[src/rtl/uart_arb_pkg.sv]
// uart_arb_pkg: shared FSM encoding and width helpers for the UART TX arbiter
package uart_arb_pkg;
    localparam logic [0:0] IDLE = 1'b0;
    localparam logic [0:0] XFER = 1'b1;
    localparam int REQ_IDX_W_DEFAULT = $clog2(4);
    function automatic int req_idx_w(input int num_req);
        return $clog2(num_req);
    endfunction
    function automatic int cnt_w(input int timeout);
        return $clog2(timeout);
    endfunction
endpackage

[src/rtl/uart_rr_picker.sv]
// uart_rr_picker: round-robin pick of the first set request above last_winner, with wrap
module uart_rr_picker #(
    parameter int NUM_REQ = 4,
    parameter int IDX_W   = 2
) (
    input  logic [NUM_REQ-1:0] req,
    input  logic [IDX_W-1:0]   last_winner,
    output logic [NUM_REQ-1:0] pick,
    output logic [IDX_W-1:0]   idx
);
    logic [IDX_W-1:0] j;
    // scan from farthest to nearest so the nearest requester above last_winner wins
    always_comb begin
        pick = '0;
        idx  = '0;
        j    = '0;
        for (int k = NUM_REQ; k >= 1; k--) begin
            j = IDX_W'((int'(last_winner) + k) % NUM_REQ);
            if (req[j]) begin
                pick    = '0;
                pick[j] = 1'b1;
                idx     = j;
            end
        end
    end
endmodule

[src/rtl/uart_tx_arbiter.sv]
// uart_tx_arbiter: packet-granular round-robin sharing of the UART TX write port
module uart_tx_arbiter
    import uart_arb_pkg::*;
#(
    parameter int NUM_REQ   = 4,
    parameter int DATA_BITS = 8,
    parameter int TIMEOUT   = 1024
) (
    input  logic                         clk,
    input  logic                         rst,
    input  logic [NUM_REQ-1:0]           req_valid,
    input  logic [NUM_REQ*DATA_BITS-1:0] req_data,
    input  logic [NUM_REQ-1:0]           req_last,
    output logic [NUM_REQ-1:0]           req_ready,
    input  logic                         tx_full,
    output logic                         wr_uart,
    output logic [DATA_BITS-1:0]         w_data,
    output logic [NUM_REQ-1:0]           grant,
    output logic                         busy,
    output logic                         abort
);
    localparam int REQ_IDX_W = req_idx_w(NUM_REQ);
    localparam int CNT_W     = cnt_w(TIMEOUT);

    logic [0:0]           state;
    logic [REQ_IDX_W-1:0] g_idx, last_winner, pick_idx;
    logic [NUM_REQ-1:0]   pick;
    logic [CNT_W-1:0]     cnt;
    logic                 xfer, g_valid, g_last, done;

    uart_rr_picker #(.NUM_REQ(NUM_REQ), .IDX_W(REQ_IDX_W)) u_picker (
        .req         (req_valid),
        .last_winner (last_winner),
        .pick        (pick),
        .idx         (pick_idx)
    );

    assign xfer      = state == XFER;
    assign g_valid   = req_valid[g_idx];
    assign g_last    = req_last[g_idx];
    assign req_ready = tx_full ? '0 : grant;
    assign wr_uart   = xfer & g_valid & ~tx_full;
    assign w_data    = xfer ? req_data[g_idx*DATA_BITS +: DATA_BITS] : '0;
    assign done      = wr_uart & g_last;
    assign abort     = xfer & ~g_valid & (cnt == CNT_W'(TIMEOUT - 1));
    assign busy      = xfer;

    // FSM, grant ownership and idle-timeout counter
    always_ff @(posedge clk) begin
        if (rst) begin
            state       <= IDLE;
            grant       <= '0;
            g_idx       <= '0;
            last_winner <= REQ_IDX_W'(NUM_REQ - 1);
            cnt         <= '0;
        end else if (!xfer) begin
            cnt <= '0;
            if (|req_valid) begin
                state <= XFER;
                grant <= pick;
                g_idx <= pick_idx;
            end
        end else if (done || abort) begin
            state       <= IDLE;
            grant       <= '0;
            last_winner <= g_idx;
            cnt         <= '0;
        end else begin
            cnt <= wr_uart ? '0 : (!g_valid ? cnt + CNT_W'(1) : cnt);
        end
    end
endmodule

[config.mk]
export PLATFORM = asap7
export DESIGN_NAME = uart_tx_arbiter
export DESIGN_NICKNAME = d
export VERILOG_FILES = /design/src/rtl/uart_arb_pkg.sv /design/src/rtl/uart_rr_picker.sv /design/src/rtl/uart_tx_arbiter.sv
export SDC_FILE = /design/constraint.sdc
export NUM_CORES = 1
export LEC_CHECK = 0
export ABC_AREA = 1
export BUFFER_PORTS_ARGS = -buffer_cell BUFx2_ASAP7_75t_R
export CAP_MARGIN = 40
export CORE_MARGIN = 0.5
export CORE_UTILIZATION = 50
export CORNER = BC
export DETAILED_ROUTE_END_ITERATION = 16
export HOLD_SLACK_MARGIN = 8.0
export PLACE_DENSITY = 0.79
export SYNTH_ARGS = -nofsm -noshare
export SYNTH_HDL_FRONTEND = slang
export SYNTH_HIERARCHICAL = 1
export SYNTH_MINIMUM_KEEP_SIZE = 0
export SYNTH_SLANG_ARGS = --single-unit
export TNS_END_PERCENT = 30
[constraint.sdc]
# times in ps, capacitances in fF
create_clock -name clk -period 211 [get_ports clk]
set_clock_uncertainty 10 [all_clocks]
set_input_delay 21.1 -clock clk [delete_from_list [all_inputs] [get_ports clk]]
set_output_delay 21.1 -clock clk [all_outputs]
set_load 2 [all_outputs]
==> results.yml, run 1 <==
critical_path:
  rr_worst_depth: 11
  cp-start-kind: "register"
  worstPathRequired_ps: 227
  r2r-end: "grant[2]$_SDFFE_PP0P_"
  crit_arrival_ps: 231
  cp_max_fo: 8
  rrSetupSlack_ps: -4
  critPathCaptureType: "register"
  critPathMaxStageDelay_ps: 42
  slowest_stage: "DFFHQNx1"
  path_cells: "INVx2, BUFx6f, NAND2x2, NOR2x2, NOR2x2, AND3x4, NAND3x2, OAI21x1, AND2x2, OAI21x1, AOI21x1"
  crit-reg2reg-launch: "last_winner[0]$_SDFFE_PP1P_"
  crit_type: "reg2reg"
worst_hold_path:
  hold_class: "in2reg"
  hold-path-endpoint: "grant[0]$_SDFFE_PP0P_"
  worstHoldStart: "rst"
  holdPathStages: 4
route:
  ant_nets: 0
  vias_per_cell: 6.01
  wl_m2_um: 234
  dr.pass1.iters: 4
  m4_length_um: 35
  drt_iter0_drc: 37
  wirelength_um: 637
  drc: 0
  route.m3.wl_um: 333
  wl_per_cell_um: 1.48
  vias: 2585
global_routing:
  use_m4: 0.0132
  grt_max_degree: 13
  grtUsagem3: 0.217
  gr-total-overflow: 0
  top_usage_layer: "M2"
  grt_pass1_wl_um: 1040
  use_m2: 0.217
  grt_usage: 0.101
  grt_pass1_vias: 2521
timing:
  slew_headroom: 0.870
  layout_setup_ws_ps: -3.93
  finalSetupViolations: 4
  fin_crit_ps: 215
  fin_crit_sh: 1.02
  tightest_slew_ps: 41.7
  max_freq_ghz: 4.65
  rsz0062_at_grt: "yes"
  finalHoldViolations: 0
  final-max-slew-violation-count: 0
finish:
  area_growth_pct: 33.1
  final_nets: 416
  n_antenna_cell: 0
  n_fill_cell: 317
  design_area_um2: 41.9
  drive_above_1_share: 0.626
floorplan:
  die-area_um2: 79.8
  num_rows: 29
  pin_count: 62
  die_y_um: 8.93
  fp.dieW_um: 8.93
  start_util: 0.510
  coreArea_um2: 61.7
clock_tree:
  clk_path_buf_depth: 2
  cts.sinks: 19
  clockRootBuffer: "BUFx2"
  clk_pin_slew_ps: 27
  h-tree-depth: 1
  numCtsBuffers: 3
  cts_tree: "built"
  insertion_delay_ps: 35
power_and_ir_drop:
  p_per_area_nw_per_um2: 16400
  ir_worst_vdd_mv: 4.23
  power_mw: 0.686
  p_leak_nw: 30.0
run_status:
  outcome: "complete, but fails checks"
  violations: "negative setup slack"
synth:
  ys_warn_count: 33
  synth_fp_nets: 312
  synthCells: 269
  async_flop_share: 0
  syn_avg_cell_area_um2: 0.117
  ys_types: 33
  synth_seq_cells: 19
  netlist_area_um2: 31.5
  synth_ff_type: "DFFHQNx1"
  yosysSeqAreaShare: 0.176
placement:
  place_area_um2: 38.3
  place_hpwl_um: 493
  place.gp.congestion: 0.555
  port_buffers: 61
job:
  maxCapViolCount: 0
## worst max-delay path: cells and delay by family, from the launching register on
kind,cells,cell delay (ps)
simple gates,6,89
flops,1,42
buf+inv,2,35
compound gates,3,27
## how the worst max path moves through the flow
stage,startpoint,cells past startpoint,slack [ps],endpoint
6_report,last_winner[0]$_SDFFE_PP1P_,11,-4,grant[2]$_SDFFE_PP0P_
5_1_grt,last_winner[0]$_SDFFE_PP1P_,13,-13,grant[1]$_SDFFE_PP0P_
4_1_cts,last_winner[0]$_SDFFE_PP1P_,11,-4,grant[2]$_SDFFE_PP0P_
3_5_place_dp,g_idx[1]$_SDFFE_PP0P_,8,-6,last_winner[0]$_SDFFE_PP1P_
3_3_place_gp,last_winner[0]$_SDFFE_PP1P_,12,-4,grant[3]$_SDFFE_PP0P_
2_1_floorplan,last_winner[0]$_SDFFE_PP1P_,10,-1,g_idx[0]$_SDFFE_PP0P_
## layer usage
layer | part of all wire | up-vias
M1 | - | 1080
M7 | 0 | -
M4 | 0.055 | 54
M6 | 0 | 0
M2 | 0.37 | 1345
M3 | 0.52 | 106
M5 | 0.053 | 0
## timing repair
item | CTS | global route
hold buffers | 2 | 0
pin swaps | 9 | 14
cloned | 0 | 0
resized for setup | 12 | 9
endpoints found under the hold margin | 5 | 0
setup buffers | 11 | 12
setup endpoints to repair | 17 | 20
## where the power goes
| part | switching, mW | internal (mW) |
|---|---|---|
| logic | 0.217 | 0.210 |
| clock network | 0.0460 | 0.0514 |
| registers | 0.0108 | 0.150 |
## metrics by stage
| step | worst slack, ps | hold slack (ps) | std cells | util | TNS [ps] |
|---|---|---|---|---|---|
| 6_report | -3.93 | 11.0 | 430 | 0.679 | -12.5 |
| 5_1_grt | -12.8 | 10.6 | 430 | 0.679 | -93.0 |
| 4_1_cts | -4.23 | 10.7 | 418 | 0.655 | -18.3 |
| 3_5_place_dp | -5.75 | 26.9 | 401 | 0.621 | -38.0 |
| 3_3_place_gp | -3.51 | 26.7 | 401 | 0.621 | -14.2 |
| 2_1_floorplan | -1.41 | 25.1 | 269 | - | -4.15 |
## cell usage in the layout (no fill, tap or decap), types with 3 or more instances in the layout
cell type,netlist,final
AND2x2,7,7
BUFx6f,2,3
NAND3x1,8,6
NOR2x2,11,13
OA21x2,51,51
AND3x1,5,5
NAND3x2,1,3
DFFHQNx1,19,17
AOI21x1,15,15
NAND2x2,14,17
OAI21x1,19,19
INVx1,26,23
AO21x1,5,5
NOR2x1,27,25
BUFx2,6,64
INVx2,7,8
NAND2x1,19,16
BUFx3,4,48
## Yosys cell counts (2+ instances only)
cell type,instances,share of area
DFFHQNx1,19,0.18
BUFx12f,3,0.025
NOR2x1,27,0.075
BUFx3,4,0.011
OA21x2,51,0.17
INVx2,7,0.013
AND4x1,2,0.0065
NAND2x1,19,0.053
OAI21x1,19,0.070
XOR2x2,2,0.010
AOI21x1,15,0.056
AO21x1,5,0.014
NOR2x2,11,0.051
AOI211x1,2,0.011
NAND2x2,14,0.065
AOI22x1,2,0.0093
AND3x1,5,0.014
AO21x2,2,0.0065
AND2x2,7,0.019
OR2x2,2,0.0056
INVx1,26,0.036
BUFx6f,2,0.0093
NAND3x1,8,0.041
BUFx2,6,0.014
## kinds of logic after synthesis
kind of cell	Yosys count	share of synthesized area
AO/OA/AOI/OAI	97	0.337
XOR/XNOR	3	0.0153
buffers and inverters	51	0.117
flip-flops	19	0.176
AND/OR/NAND/NOR	99	0.355
## area by class of cell
class | count | area, um^2 | area share
clock buffer | 4 | 0.452 | 0.0108
inverter | 36 | 1.91 | 0.0456
multi-input combinational | 199 | 22.8 | 0.545
sequential | 19 | 5.57 | 0.133
tap | 58 | 1.69 | 0.0404
timing repair buffer | 114 | 9.46 | 0.226
## flip-flops by register name, indices dropped and copies added, names as in the netlist
name and count:
cnt 10, grant 4, g_idx 2, last_winner 2
busy 1
Note: power is estimated with default switching activity, not from simulation.
==> run 2, diff against run 1 <==
--- a/config.mk
+++ b/config.mk
@@ -13,7 +13,7 @@
 export CORNER = BC
 export DETAILED_ROUTE_END_ITERATION = 16
 export HOLD_SLACK_MARGIN = 8.0
-export PLACE_DENSITY = 0.79
+export PLACE_DENSITY = 0.84
 export SYNTH_ARGS = -nofsm -noshare
 export SYNTH_HDL_FRONTEND = slang
 export SYNTH_HIERARCHICAL = 1
==> results.yml, run 2 (same netlist as run 1, synthesis figures left out) <==
floorplan:
  die_y_um: 8.93
  pin_count: 62
  coreArea_um2: 61.7
  die-area_um2: 79.8
  fp.dieW_um: 8.93
  start_util: 0.510
  num_rows: 29
worst_hold_path:
  hold-path-endpoint: "grant[1]$_SDFFE_PP0P_"
  hold_class: "in2reg"
  holdPathStages: 4
  worstHoldStart: "rst"
route:
  drc: 0
  vias_per_cell: 6.05
  vias: 2603
  drt_iter0_drc: 47
  wirelength_um: 635
  ant_nets: 0
  wl_per_cell_um: 1.48
  dr.pass1.iters: 4
timing:
  slew_headroom: 0.866
  tns_ps: -6.96
  fin_crit_ps: 214
  tightest_slew_ps: 42.9
  fin_crit_sh: 1.02
  final-max-slew-violation-count: 0
  finalSetupViolations: 4
  finalHoldViolations: 0
  max_freq_ghz: 4.66
  layout_setup_ws_ps: -3.49
  rsz0062_at_grt: "yes"
clock_tree:
  cts_tree: "built"
  cts.sinks: 19
  clockRootBuffer: "BUFx2"
  clk_path_buf_depth: 2
  h-tree-depth: 1
  clk_pin_slew_ps: 26
  numCtsBuffers: 3
  insertion_delay_ps: 35
finish:
  design_area_um2: 41.5
  final_common_cell: "BUFx2"
  regArea_um2: 5.55
  final_cell_mix: "BUFx2 (66), OA21x2 (51), BUFx3 (41), NOR2x1 (27), INVx1 (25)"
  multi_input_area_um2: 22.6
  area_growth_pct: 31.9
  largestRegisters: "cnt x10, grant x4"
  final_nets: 416
  layoutNonFillerInstCount: 430
  regMostFlops: "cnt"
  drive_above_1_share: 0.610
  n_antenna_cell: 0
  n_fill_cell: 299
  largest_reg_flops: 10
critical_path:
  crit_type: "reg2reg"
  slowest_stage: "DFFHQNx1"
  crit_buf_inv: 2
  cp_max_fo: 6
  crit_arrival_ps: 232
  cp-start-kind: "register"
  crit_family: "simple AND/OR/NAND/NOR gates"
  worst-path-stages: 11
  critPathMaxStageDelay_ps: 50
  r2r-end: "grant[3]$_SDFFE_PP0P_"
  rr_worst_depth: 11
  critPathCaptureType: "register"
  path_cells: "INVx3, BUFx6f, NAND2x2, NOR2x2, NOR2x2, AND3x4, NAND3x2, OAI21x1, AND2x2, OAI21x1, AOI21x1"
  worstPathRequired_ps: 228
  rrSetupSlack_ps: -3
  crit-reg2reg-launch: "last_winner[0]$_SDFFE_PP1P_"
placement:
  port_buffers: 61
  place.gp.congestion: 0.537
  place_hpwl_um: 510
  place_area_um2: 38.7
  dp.cells: 404
run_status:
  outcome: "complete, but fails checks"
  violations: "negative setup slack"
power_and_ir_drop:
  p_per_area_nw_per_um2: 15800
  p_leak_nw: 29.5
  ir_worst_vdd_mv: 2.94
job:
  maxCapViolCount: 0
global_routing:
  grt_usage: 0.101
  grt_pass1_vias: 2539
  gr-total-overflow: 0
  grt_max_degree: 17
  grt_pass1_wl_um: 1040
## run 2: cell count changes in the layout (fill, tap and decap cells not counted), moves of 2 or more
cell / before / now
BUFx3: 48 / 41
INVx1: 23 / 25
NOR2x2: 13 / 11
NOR2x1: 25 / 27
BUFx2: 64 / 66
BUFx6f: 3 / 7
## run 2: worst max-delay path by stage
stage                                            from  slack, ps               endpoint
after floorplan           last_winner[0]$_SDFFE_PP1P_         -1  g_idx[0]$_SDFFE_PP0P_
after global placement    last_winner[0]$_SDFFE_PP1P_         -4  grant[0]$_SDFFE_PP0P_
after detailed placement  last_winner[0]$_SDFFE_PP1P_        -10  grant[3]$_SDFFE_PP0P_
after CTS                 last_winner[0]$_SDFFE_PP1P_         -2  grant[3]$_SDFFE_PP0P_
after global routing      last_winner[0]$_SDFFE_PP1P_         -9  grant[3]$_SDFFE_PP0P_
final                     last_winner[0]$_SDFFE_PP1P_         -3  grant[3]$_SDFFE_PP0P_
## run 2: what timing repair did
action,4_1_cts,5_1_grt
hold buffers,2,0
gates cloned,1,1
setup buffers,7,11
hold endpoints to repair,5,0
gates resized for setup,14,9
endpoints found under the setup margin,15,16
pin swaps,5,14
## run 2: power by group
group,switching (mW),internal (mW)
Combinational,0.217,0.209
Clock,0.0444,0.0254
Sequential,0.00898,0.150
## run 2: stage by stage
stage / hold WS, ps / setup slack, ps / util / total power, mW
floorplan: 25.1 / -1.41 / - / 0.483
global placement: 26.7 / -4.43 / 0.626 / 0.546
detailed placement: 27.3 / -9.76 / 0.626 / 0.551
CTS: 12.0 / -2.34 / 0.649 / 0.634
global route: 12.6 / -8.93 / 0.673 / 0.675
finish: 11.7 / -3.49 / 0.673 / 0.655
## run 2: layer usage
metal / vias up / global-route usage / wire length [um]
M2: 1345 / 0.214 / 221
M1: 1081 / - / -
M4: 58 / 0.0237 / 40
M6: 0 / 0 / 0
M5: 0 / 0.0335 / 35
M7: - / 0 / 0
M3: 119 / 0.217 / 337
## run 2: layout make-up
| type | instances | share of cell area |
|---|---|---|
| inverters | 36 | 0.0467 |
| repair buffers | 112 | 0.225 |
| flip-flops and latches | 19 | 0.134 |
| multi-input cells | 199 | 0.544 |
| clock buffers | 4 | 0.00702 |
| repair inverters | 2 | 0.00246 |
| well taps | 58 | 0.0407 |
## run 2: tightest hold or removal path: stages
cell and delay (ps):
BUFx2 10, BUFx2 13, BUFx2 18, AOI21x1 7
==> run 3, diff against run 2 <==
--- a/config.mk
+++ b/config.mk
@@ -11,6 +11,7 @@
 export CORE_MARGIN = 0.5
 export CORE_UTILIZATION = 50
 export CORNER = BC
+export CTS_BUF_LIST = BUFx16f_ASAP7_75t_R
 export DETAILED_ROUTE_END_ITERATION = 16
 export HOLD_SLACK_MARGIN = 8.0
 export PLACE_DENSITY = 0.84
==> results.yml, run 3 (same netlist as run 1, synthesis figures left out) <==
placement:
  place_hpwl_um: 510
  place.gp.congestion: 0.537
  dp.cells: 404
  port_buffers: 61
  dpl_worst_slack_ps: -9.76
worst_hold_path:
  hold_class: "in2reg"
timing:
  fin_crit_sh: 1.01
  slew_headroom: 0.854
  max_freq_ghz: 4.70
  final-max-slew-violation-count: 0
  rsz0062_at_grt: "yes"
  tightest_slew_ps: 46.9
  fin_crit_ps: 213
  layout_setup_ws_ps: -1.84
  finalSetupViolations: 2
  finalHoldViolations: 0
finish:
  final_nets: 408
  drive_above_1_share: 0.591
  final_common_cell: "BUFx2"
  final_cell_mix: "BUFx2 (62), OA21x2 (51), BUFx3 (36), NOR2x1 (27), INVx1 (26)"
  area_growth_pct: 30.7
  layoutNonFillerInstCount: 422
  regMostFlops: "cnt"
  largestRegisters: "cnt x10, grant x4"
  n_antenna_cell: 0
  largest_reg_flops: 10
route:
  wirelength_um: 626
  drc: 0
  drt_iter0_drc: 25
  vias: 2531
  dr.pass1.iters: 4
  wl_m2_um: 217
  m4_length_um: 38
  vias_per_cell: 6.00
  route.m3.wl_um: 335
  ant_nets: 0
  wl_per_cell_um: 1.48
global_routing:
  grt_max_degree: 17
  gr-total-overflow: 0
  grt_pass1_wl_um: 1040
  grt_pass1_vias: 2513
  grt_usage: 0.101
floorplan:
  die-area_um2: 79.8
  start_util: 0.510
  pin_count: 62
  fp.dieW_um: 8.93
  die_y_um: 8.93
  coreArea_um2: 61.7
  num_rows: 29
power_and_ir_drop:
  p_per_area_nw_per_um2: 18500
  ir_worst_vdd_mv: 4.46
  p_int_mw: 0.482
  p_leak_nw: 28.9
  sw_frac_of_total: 0.365
  power.share.clock: 0.246
  switchingPower_mw: 0.277
  power_frac_comb: 0.541
  pwr-share-seq: 0.212
critical_path:
  crit_arrival_ps: 222
  worstPathRequired_ps: 220
  critPathMaxStageDelay_ps: 45
  path_cells: "INVx3, BUFx3, NAND3x1, NAND2x1, NOR2x1, NAND2x1, INVx2, AOI22x1, OAI21x1, AND2x2, OAI21x1, AOI21x1"
  crit_family: "simple AND/OR/NAND/NOR gates"
  crit_type: "reg2reg"
  crit_buf_inv: 3
  cp_max_fo: 6
  slowest_stage: "DFFHQNx1"
  cp-start-kind: "register"
  critPathCaptureType: "register"
clock_tree:
  insertion_delay_ps: 29
  cts.sinks: 19
  clockRootBuffer: "BUFx16f"
  h-tree-depth: 1
  clk_pin_slew_ps: 8
  numCtsBuffers: 3
  clk_path_buf_depth: 2
  cts_tree: "built"
run_status:
  violations: "negative setup slack"
  outcome: "complete, but fails checks"
job:
  maxCapViolCount: 0
==> run 3: cell count changes in the layout (fill, tap and decap cells not counted), sizes merged <==
cell  change
BUF       -9
INV       +1
==> run 3: worst min-delay path, cell delays in order <==
cell and delay, ps:
BUFx2 11, BUFx2 18, AOI21x1 7
==> run 3: cell type report <==
cell class	instances	area, um^2
multi-input cells	199	22.4
fillers	305	20.6
repair buffers	104	8.49
flip-flops and latches	19	5.54
inverters	36	1.90
well taps	58	1.69
clock buffers	3	0.962
repair inverters	2	0.102
clock inverters	1	0.0437
==> run 3: repair_timing <==
action	CTS	global route
gates cloned	1	1
hold endpoints to repair	5	0
pin swaps	2	3
setup buffers	4	7
gates resized for setup	6	5
hold buffers	1	0
setup endpoints to repair	13	15
==> run 3: final timing paths <==
path / start / to / slack [ps] / cells after the start
worst max-delay path: last_winner[0]$_SDFFE_PP1P_ / grant[3]$_SDFFE_PP0P_ / -2 / 12
worst max register to register: last_winner[0]$_SDFFE_PP1P_ / grant[3]$_SDFFE_PP0P_ / -2 / 12
worst min-delay path: rst / grant[1]$_SDFFE_PP0P_ / 10 / 3
worst min register to register: cnt[3]$_SDFFE_PP0N_ / cnt[3]$_SDFFE_PP0N_ / 39 / 2
==> run 3: layer usage <==
layer  share of wire  track usage
M2              0.35        0.213
M7                 0            0
M6                 0            0
M3              0.54        0.218
M4             0.061       0.0221
M5             0.054       0.0357
==> run 3: per-stage QoR <==
stage               TNS, ps   util  instance area [um^2]  hold WS (ps)  power [mW]
global placement      -17.9  0.626                  38.7          26.7       0.546
CTS                   -1.20  0.652                  40.3          9.17       0.745
detailed placement    -42.4  0.626                  38.7          27.3       0.551
global route          -31.8  0.666                  41.1          10.4       0.779
floorplan             -4.15      -                  31.5          25.1       0.483
finish                -3.05  0.666                  41.1          9.72       0.759
==> run 3: power groups by stage <==
stage               combinational [mW]  sequential [mW]  clock (mW)
floorplan                        0.322            0.161           0
global placement                 0.383            0.163           0
detailed placement               0.387            0.163           0
CTS                              0.397            0.161       0.187
global route                     0.426            0.162       0.191
finish                           0.411            0.161       0.187
